[src/rtl/rect_painter_pkg.sv]
// Shared types and defaults for the rectangle fill engine.
package rect_painter_pkg;

    typedef enum logic [1:0] {
        ST_IDLE,
        ST_CLIP,
        ST_DRAW,
        ST_DONE
    } state_t;

    localparam int H_LEN_DEF = 200;
    localparam int V_LEN_DEF = 150;

    typedef logic [11:0] rgb444_t;

    // Exclusive end coordinate; the 9-bit sum makes wrap-around impossible.
    function automatic logic [8:0] clip_end(input logic [7:0] start,
                                            input logic [7:0] len,
                                            input logic [8:0] lim);
        logic [8:0] sum;
        sum = {1'b0, start} + {1'b0, len};
        return (sum > lim) ? lim : sum;
    endfunction

endpackage

[src/rtl/rect_painter_pix_scan.sv]
// Row-major pixel walker: column/row counters and a row-base address that
// advances by one line width per row.
module pix_scan
    import rect_painter_pkg::*;
#(
    parameter int H_LEN = H_LEN_DEF,
    parameter int AW    = 15
) (
    input  logic          clk,
    input  logic          rstn,
    input  logic          load,
    input  logic          step,
    input  logic [7:0]    x_start,
    input  logic [7:0]    y_start,
    input  logic [AW-1:0] base_start,
    input  logic [8:0]    x_end,
    input  logic [8:0]    y_end,
    output logic [7:0]    col,
    output logic [7:0]    row,
    output logic [AW-1:0] base,
    output logic          last
);

    logic col_last;
    logic row_last;

    assign col_last = ({1'b0, col} + 9'd1) == x_end;
    assign row_last = ({1'b0, row} + 9'd1) == y_end;
    assign last     = col_last && row_last;

    always_ff @(posedge clk or negedge rstn) begin
        if (!rstn) begin
            col  <= '0;
            row  <= '0;
            base <= '0;
        end else if (load) begin
            col  <= x_start;
            row  <= y_start;
            base <= base_start;
        end else if (step) begin
            if (col_last) begin
                col  <= x_start;
                row  <= row + 8'd1;
                base <= base + AW'(H_LEN);
            end else begin
                col <= col + 8'd1;
            end
        end
    end

endmodule

[src/rtl/rect_painter.sv]
// Rectangle fill engine: accepts a clipped rectangle command and streams one
// framebuffer write per cycle in row-major order, then pulses done.
module rect_painter
    import rect_painter_pkg::*;
#(
    parameter int H_LEN = H_LEN_DEF,
    parameter int V_LEN = V_LEN_DEF,
    parameter int AW    = 15
) (
    input  logic          clk,
    input  logic          rstn,
    input  logic          cmd_valid,
    output logic          cmd_ready,
    input  logic [7:0]    cmd_x,
    input  logic [7:0]    cmd_y,
    input  logic [7:0]    cmd_w,
    input  logic [7:0]    cmd_h,
    input  logic [11:0]   cmd_color,
    output logic          busy,
    output logic          done,
    output logic          we,
    output logic [AW-1:0] addr,
    output logic [11:0]   wdata
);

    state_t        state;
    logic [7:0]    cx, cy, cw, ch;
    rgb444_t       color;
    logic [8:0]    x_end, y_end;
    logic          empty;
    logic [AW-1:0] base_start;
    logic [7:0]    col, row;
    logic [AW-1:0] base;
    logic          last;

    assign cmd_ready = (state == ST_IDLE);
    assign busy      = (state != ST_IDLE);

    assign x_end = clip_end(cx, cw, 9'(H_LEN));
    assign y_end = clip_end(cy, ch, 9'(V_LEN));
    assign empty = (cw == 8'd0) || (ch == 8'd0) ||
                   ({1'b0, cx} >= 9'(H_LEN)) || ({1'b0, cy} >= 9'(V_LEN));

    // Start-row base as a constant shift-and-add over the set bits of H_LEN.
    always_comb begin
        base_start = '0;
        for (int i = 0; i < 9; i++) begin
            if (H_LEN[i])
                base_start = base_start + (AW'(cy) << i);
        end
    end

    pix_scan #(.H_LEN(H_LEN), .AW(AW)) u_scan (
        .clk        (clk),
        .rstn       (rstn),
        .load       (state == ST_CLIP),
        .step       (state == ST_DRAW),
        .x_start    (cx),
        .y_start    (cy),
        .base_start (base_start),
        .x_end      (x_end),
        .y_end      (y_end),
        .col        (col),
        .row        (row),
        .base       (base),
        .last       (last)
    );

    always_ff @(posedge clk or negedge rstn) begin
        if (!rstn) begin
            state <= ST_IDLE;
            cx    <= '0;
            cy    <= '0;
            cw    <= '0;
            ch    <= '0;
            color <= '0;
            we    <= 1'b0;
            done  <= 1'b0;
            addr  <= '0;
            wdata <= '0;
        end else begin
            we   <= 1'b0;
            done <= 1'b0;
            case (state)
                ST_IDLE: begin
                    if (cmd_valid) begin
                        cx    <= cmd_x;
                        cy    <= cmd_y;
                        cw    <= cmd_w;
                        ch    <= cmd_h;
                        color <= cmd_color;
                        state <= ST_CLIP;
                    end
                end
                ST_CLIP: state <= empty ? ST_DONE : ST_DRAW;
                ST_DRAW: begin
                    we    <= 1'b1;
                    addr  <= base + {{(AW-8){1'b0}}, col};
                    wdata <= color;
                    if (last)
                        state <= ST_DONE;
                end
                ST_DONE: begin
                    done  <= 1'b1;
                    state <= ST_IDLE;
                end
                default: state <= ST_IDLE;
            endcase
        end
    end

endmodule

[config.mk]
export PLATFORM = ihp-sg13g2
export DESIGN_NAME = rect_painter
export DESIGN_NICKNAME = d
export VERILOG_FILES = /design/src/rtl/rect_painter_pkg.sv /design/src/rtl/rect_painter_pix_scan.sv /design/src/rtl/rect_painter.sv
export SDC_FILE = /design/constraint.sdc
export NUM_CORES = 1
export LEC_CHECK = 0
export BUFFER_PORTS_ARGS = -buffer_cell sg13g2_buf_2
export CAP_MARGIN = 30
export CORE_MARGIN = 25
export CORE_UTILIZATION = 55
export DETAILED_ROUTE_END_ITERATION = 6
export PLACE_DENSITY_LB_ADDON = 0.15
export SYNTH_ARGS = -nofsm -noshare
export SYNTH_HDL_FRONTEND = slang
export SYNTH_SLANG_ARGS = --single-unit
[constraint.sdc]
create_clock -name clk -period 2.7 [get_ports clk]
set_clock_uncertainty 0.1 [all_clocks]
set_input_delay 0.135 -clock clk [delete_from_list [all_inputs] [get_ports clk]]
set_output_delay 0.135 -clock clk [all_outputs]
set_load 0.03 [all_outputs]
==> results.yml, run 1 <==
clock_tree:
  cts.sinks: 103
  clkLatencyLatePin_ns: 0.31
  htree_levels: 4
  root_buffer: "buf_8"
  cts.path.max_buffers: 2
  path_clk_slew_ns: 0.03
  cts_tree: "built"
  cts_buffers: 17
outcome:
  status: "complete, but fails checks"
  violations: "fanout limit"
timing:
  worst_slack_ns: 0.137
  final.min_clock_period_ns: 2.56
  final_max_slew_viol_count: 0
  max_freq_mhz: 390
  drv_fanout: 1
  setup_viol: 0
  relSlewSlack_pct: 82.1
  rsz0062_at_grt: "true"
  hold_viol_final: 0
  fin_tns_setup_ns: 0
  fin_crit_sh_pct: 94.9
  tightest_slew_ns: 0.450
routing:
  avgViaCountPerCell: 6.57
  vias: 6993
  wl_metal3_mm: 11.3
  drtIter0Drc: 466
  ant_nets: 0
  drt_first_pass_iters: 5
  wl_metal4_mm: 1.77
  wl_metal2_mm: 15.3
  wl_per_cell_microns: 26.6
  route.detailed.drc: 0
  drt-total-wl_mm: 28.4
cells_and_area:
  drive_gt1_share_pct: 9.95
  final_common_cell: "dfrbpq_1"
  multi_input_area_sq_mm: 0.00735
  layout_common_cells: "103 x dfrbpq_1, 90 x buf_1, 87 x nand2_1"
  area.sequential_sq_mm: 0.00505
  nets: 1105
  area_growth_pct: 15.2
  final_cell_area_sq_mm: 0.0156
  diodes: 0
  fillers: 1228
synth:
  synth_nets: 960
  synth.area.top_cells: "dfrbpq_1 37%, mux2_1 11%, xnor2_1 5.3%, o21ai_1 5.0%, nand2_1 4.7%"
  synth_xor_xnor_area_share_pct: 8.15
  synth-seq-area-share_pct: 37.3
  synth_cells: 913
  yosysTopAreaCellShare_pct: 37.3
  synth-seq-cells: 103
  synth.mux.area_fraction_pct: 10.7
  synthSimpleGateAreaFrac_pct: 21.4
  yosysWarnings: 1
  yosysTopAreaCell: "dfrbpq_1"
  ys_types: 32
  synth.avg_cell_area_sq_um: 14.8
  netlist_area_sq_mm: 0.0135
  synth-compound-area-share_pct: 14.0
  synth_comb_area_leader: "simple AND/OR/NAND/NOR gates"
floorplan:
  ios: 78
  dieArea_sq_mm: 0.0428
  std_cell_rows: 41
  taps: 0
  core_area_sq_mm: 0.0242
  die_h_microns: 207
  chipWidth_microns: 207
  start_util_pct: 56.0
hold_path:
  hold_path.class: "input pin to register"
worst_setup_path:
  end_kind: "register"
  worst_setup_path_start_kind: "register"
  worst-path-max-fanout: 8
  crit_type: "register to register"
  worstPathArrival_ns: 2.61
  required_ns: 2.75
grt:
  grt_usage_pct: 8.93
  grt_max_degree: 17
  grt_pass1_wl_mm: 44.9
  grt_pass1_vias: 6933
  overflow: 0
  antenna_found_initial: 0
place:
  pre_cts_ws_ns: 0.145
  post_dp_cell_area_sq_mm: 0.0140
  place_congestion: 0.506
  dpl.hpwl_mm: 21.9
  io_buffers: 77
run:
  maxCapViolCount: 0
-- cell usage after synthesis, drive strengths merged --
| master | number |
|---|---|
| a221oi | 24 |
| dfrbpq | 103 |
| nand3b | 2 |
| or2 | 24 |
| and2 | 17 |
| nor4 | 17 |
| and3 | 6 |
| a21oi | 55 |
| nand2b | 7 |
| or3 | 8 |
| or4 | 2 |
| nor2b | 10 |
| nor3 | 28 |
| nor2 | 69 |
| buf | 94 |
| and4 | 6 |
| nand3 | 37 |
| a22oi | 20 |
| xor2 | 27 |
| xnor2 | 49 |
| nand4 | 12 |
| o21ai | 74 |
| a21o | 12 |
| inv | 43 |
| nand2 | 87 |
| mux2 | 80 |
-- worst paths after layout --
path,start,end,slack [ns],depth (start not counted)
min,cmd_valid,state[0],0.09,5
max in group asynchronous,rstn,cx[5],1.80,4
max reg2reg,cx[1],u_scan.base[11],0.14,14
min reg2reg,addr[5],addr[5],0.18,2
min in group asynchronous,rstn,color[2],0.13,2
max,cx[1],u_scan.base[11],0.14,14
-- critical path, cell delays in order (launching register included) --
cell	delay (ns)
dfrbpq_1	0.26
a22oi_1	0.15
o21ai_1	0.14
buf_2	0.12
a21o_1	0.14
mux2_1	0.23
o21ai_1	0.16
o21ai_1	0.12
or2_1	0.12
a221oi_1	0.15
buf_4	0.16
buf_2	0.13
nand3_1	0.11
or3_1	0.17
a221oi_1	0.15
-- registers in the layout (all words and copies together), names as in the netlist --
register	flops
u_scan.base	12
we	1
done	1
state	2
wdata	12
cw	8
color	12
u_scan.col	8
u_scan.row	8
cy	8
addr	15
ch	8
cx	8
-- cells by family after synthesis --
family,after synthesis
flops,103
simple gates,332
xor+xnor,76
compound gates,185
mux,80
buf+inv,137
-- stage by stage --
| stage | utilization, % | hold WS (ns) | std cells |
|---|---|---|---|
| 6_report | 64.5 | 0.0923 | 1065 |
| 5_1_grt | 64.5 | 0.0866 | 1065 |
| 4_1_cts | 64.1 | 0.0792 | 1056 |
| 3_5_place_dp | 57.8 | 0.177 | 986 |
| 3_3_place_gp | 57.8 | 0.174 | 986 |
| 2_1_floorplan | - | 0.132 | 913 |
-- per-layer routing --
metal / global-route usage [%] / share of wire (%) / vias up
Metal2: 24.0 / 54 / 3190
Metal5: 0 / 0.035 / -
Metal1: - / - / 3522
Metal4: 0.552 / 6.2 / 4
Metal3: 12.6 / 40 / 277
-- final cells by class --
type | count | area share [%]
inverter | 43 | 1.50
sequential | 103 | 32.4
clock buffer | 17 | 4.81
multi-input combinational | 673 | 47.2
clock inverter | 9 | 0.314
timing repair buffer | 220 | 13.8
-- repair_timing --
action | 4_1_cts | 5_1_grt
resized for setup | 0 | 5
endpoints found under the hold margin | 44 | 0
setup buffers | 0 | 9
hold buffers | 44 | 0
endpoints found under the setup margin | 0 | 24
Power of run 1 is left out: the tool's default activity adds up to more than one toggle a clock period on the data nets, which glitch-free logic cannot reach.
==> run 2: changes to the inputs <==
--- a/config.mk
+++ b/config.mk
@@ -11,6 +11,7 @@
 export CORE_UTILIZATION = 55
 export DETAILED_ROUTE_END_ITERATION = 6
 export PLACE_DENSITY_LB_ADDON = 0.15
+export RECOVER_POWER = 50
 export SYNTH_ARGS = -nofsm -noshare
 export SYNTH_HDL_FRONTEND = slang
 export SYNTH_SLANG_ARGS = --single-unit
==> results.yml, run 2 (synthesis gave the netlist of run 1 again) <==
cells_and_area:
  regMostFlops: "addr"
  final_cell_area_sq_mm: 0.0155
  fillers: 1246
  layout_common_cells: "120 x buf_1, 103 x dfrbpq_1, 87 x nand2_1"
  area_growth_pct: 14.8
  nets: 1105
  largest_register_ffs: 15
  final_common_cell: "buf_1"
  drive_gt1_share_pct: 7.14
  diodes: 0
timing:
  rsz0062_at_grt: "true"
  fin_crit_sh_pct: 94.8
  drv_fanout: 1
  final.min_clock_period_ns: 2.56
  max_freq_mhz: 391
  hold_viol_final: 0
  tightest_slew_ns: 0.458
  worst_slack_ns: 0.141
  setup_viol: 0
  fin_tns_setup_ns: 0
  fin_hold_ws_ns: 0.0919
  relSlewSlack_pct: 81.7
  final_max_slew_viol_count: 0
routing:
  ant_nets: 0
  wl_per_cell_microns: 26.5
  drt_first_pass_iters: 5
  drtIter0Drc: 463
  avgViaCountPerCell: 6.56
  drt-total-wl_mm: 28.3
  vias: 6989
  route.detailed.drc: 0
worst_setup_path:
  required_ns: 2.78
  regToRegSetupSlack_ns: 0.14
  slowest_delay_ns: 0.26
  crit_type: "register to register"
  rr_worst_depth: 14
  crit_slowest_cell: "dfrbpq_1"
  reg2reg_to: "u_scan.row[6]"
  setup.worst_path.end: "u_scan.row[6]"
  timing.rr.start: "cx[1]"
  worstPathArrival_ns: 2.64
  worst_setup_path_start_kind: "register"
  end_kind: "register"
  crit_top_cell: "o21ai_1"
  cp-startpoint: "cx[1]"
  worst-path-max-fanout: 8
  crit_chain: "a22oi_1 -> o21ai_1 -> buf_2 -> a21o_1 -> mux2_1 -> o21ai_1 -> o21ai_1 -> or2_1 -> a221oi_1 -> buf_4 -> buf_2 -> nand4_1 -> xnor2_1 -> mux2_1"
floorplan:
  dieArea_sq_mm: 0.0428
  taps: 0
  std_cell_rows: 41
  core_area_sq_mm: 0.0242
  chipWidth_microns: 207
  start_util_pct: 56.0
  die_h_microns: 207
  ios: 78
place:
  dpl.hpwl_mm: 21.9
  pre_cts_ws_ns: 0.145
  io_buffers: 77
  place_congestion: 0.506
  post_dp_cell_area_sq_mm: 0.0140
grt:
  grt_pass1_wl_mm: 44.9
  overflow: 0
  antenna_found_initial: 0
  grt_max_degree: 17
  grt_pass1_vias: 6933
  grt_usage_pct: 8.93
outcome:
  status: "complete, but fails checks"
  violations: "fanout limit"
clock_tree:
  path_clk_slew_ns: 0.03
  clkLatencyLatePin_ns: 0.30
  cts_buffers: 17
  cts_tree: "built"
  cts.path.max_buffers: 2
  cts.sinks: 103
  htree_levels: 4
  root_buffer: "buf_8"
run:
  maxCapViolCount: 0
hold_path:
  hold_path.class: "input pin to register"
## run 2: final cells by class
class | instances | area [sq um] | area share (%)
Sequential cell | 103 | 5050 | 32.5
Multi-Input combinational cell | 673 | 7350 | 47.3
Timing Repair Buffer | 220 | 2100 | 13.5
Clock buffer | 17 | 749 | 4.82
Inverter | 43 | 234 | 1.51
Clock inverter | 9 | 49.0 | 0.315
## run 2: layer usage
layer	global-route usage, %	routed length (microns)
Metal2	24.0	15100
Metal5	0	4
Metal4	0.552	1800
Metal3	12.6	11300
## run 2: repair_timing
action / CTS / global route
setup buffers: 0 / 9
resized for setup: 0 / 5
hold buffers: 44 / 0
endpoints found under the setup margin: 0 / 24
hold endpoints to repair: 44 / 0
## run 2: through the flow
| stage | util, % | cells |
|---|---|---|
| final | 64.2 | 1065 |
| after detailed placement | 57.8 | 986 |
| after floorplan | - | 913 |
| after global routing | 64.2 | 1065 |
| after CTS | 64.1 | 1056 |
| after global placement | 57.8 | 986 |
## run 2: worst min-delay path by stage
stage                     endpoint  depth (start not counted)      start  slack (ns)
final                     state[0]                          5  cmd_valid        0.09
after global routing      state[0]                          5  cmd_valid        0.09
after CTS                 state[0]                          5  cmd_valid        0.08
after detailed placement   addr[5]                          2    addr[5]        0.18
after global placement     addr[9]                          2    addr[9]        0.17
after floorplan            addr[0]                          0       rstn        0.13
## run 2: critical path: cells and delay by family, from the launching register on
kind / cells / cell delay, ns
multiplexers: 2 / 0.37
AND/OR/NAND/NOR: 2 / 0.29
buffers and inverters: 3 / 0.42
XOR/XNOR: 1 / 0.15
flip-flops: 1 / 0.26
AO/OA/AOI/OAI: 6 / 0.86
Power of run 2 is left out for the same reason.
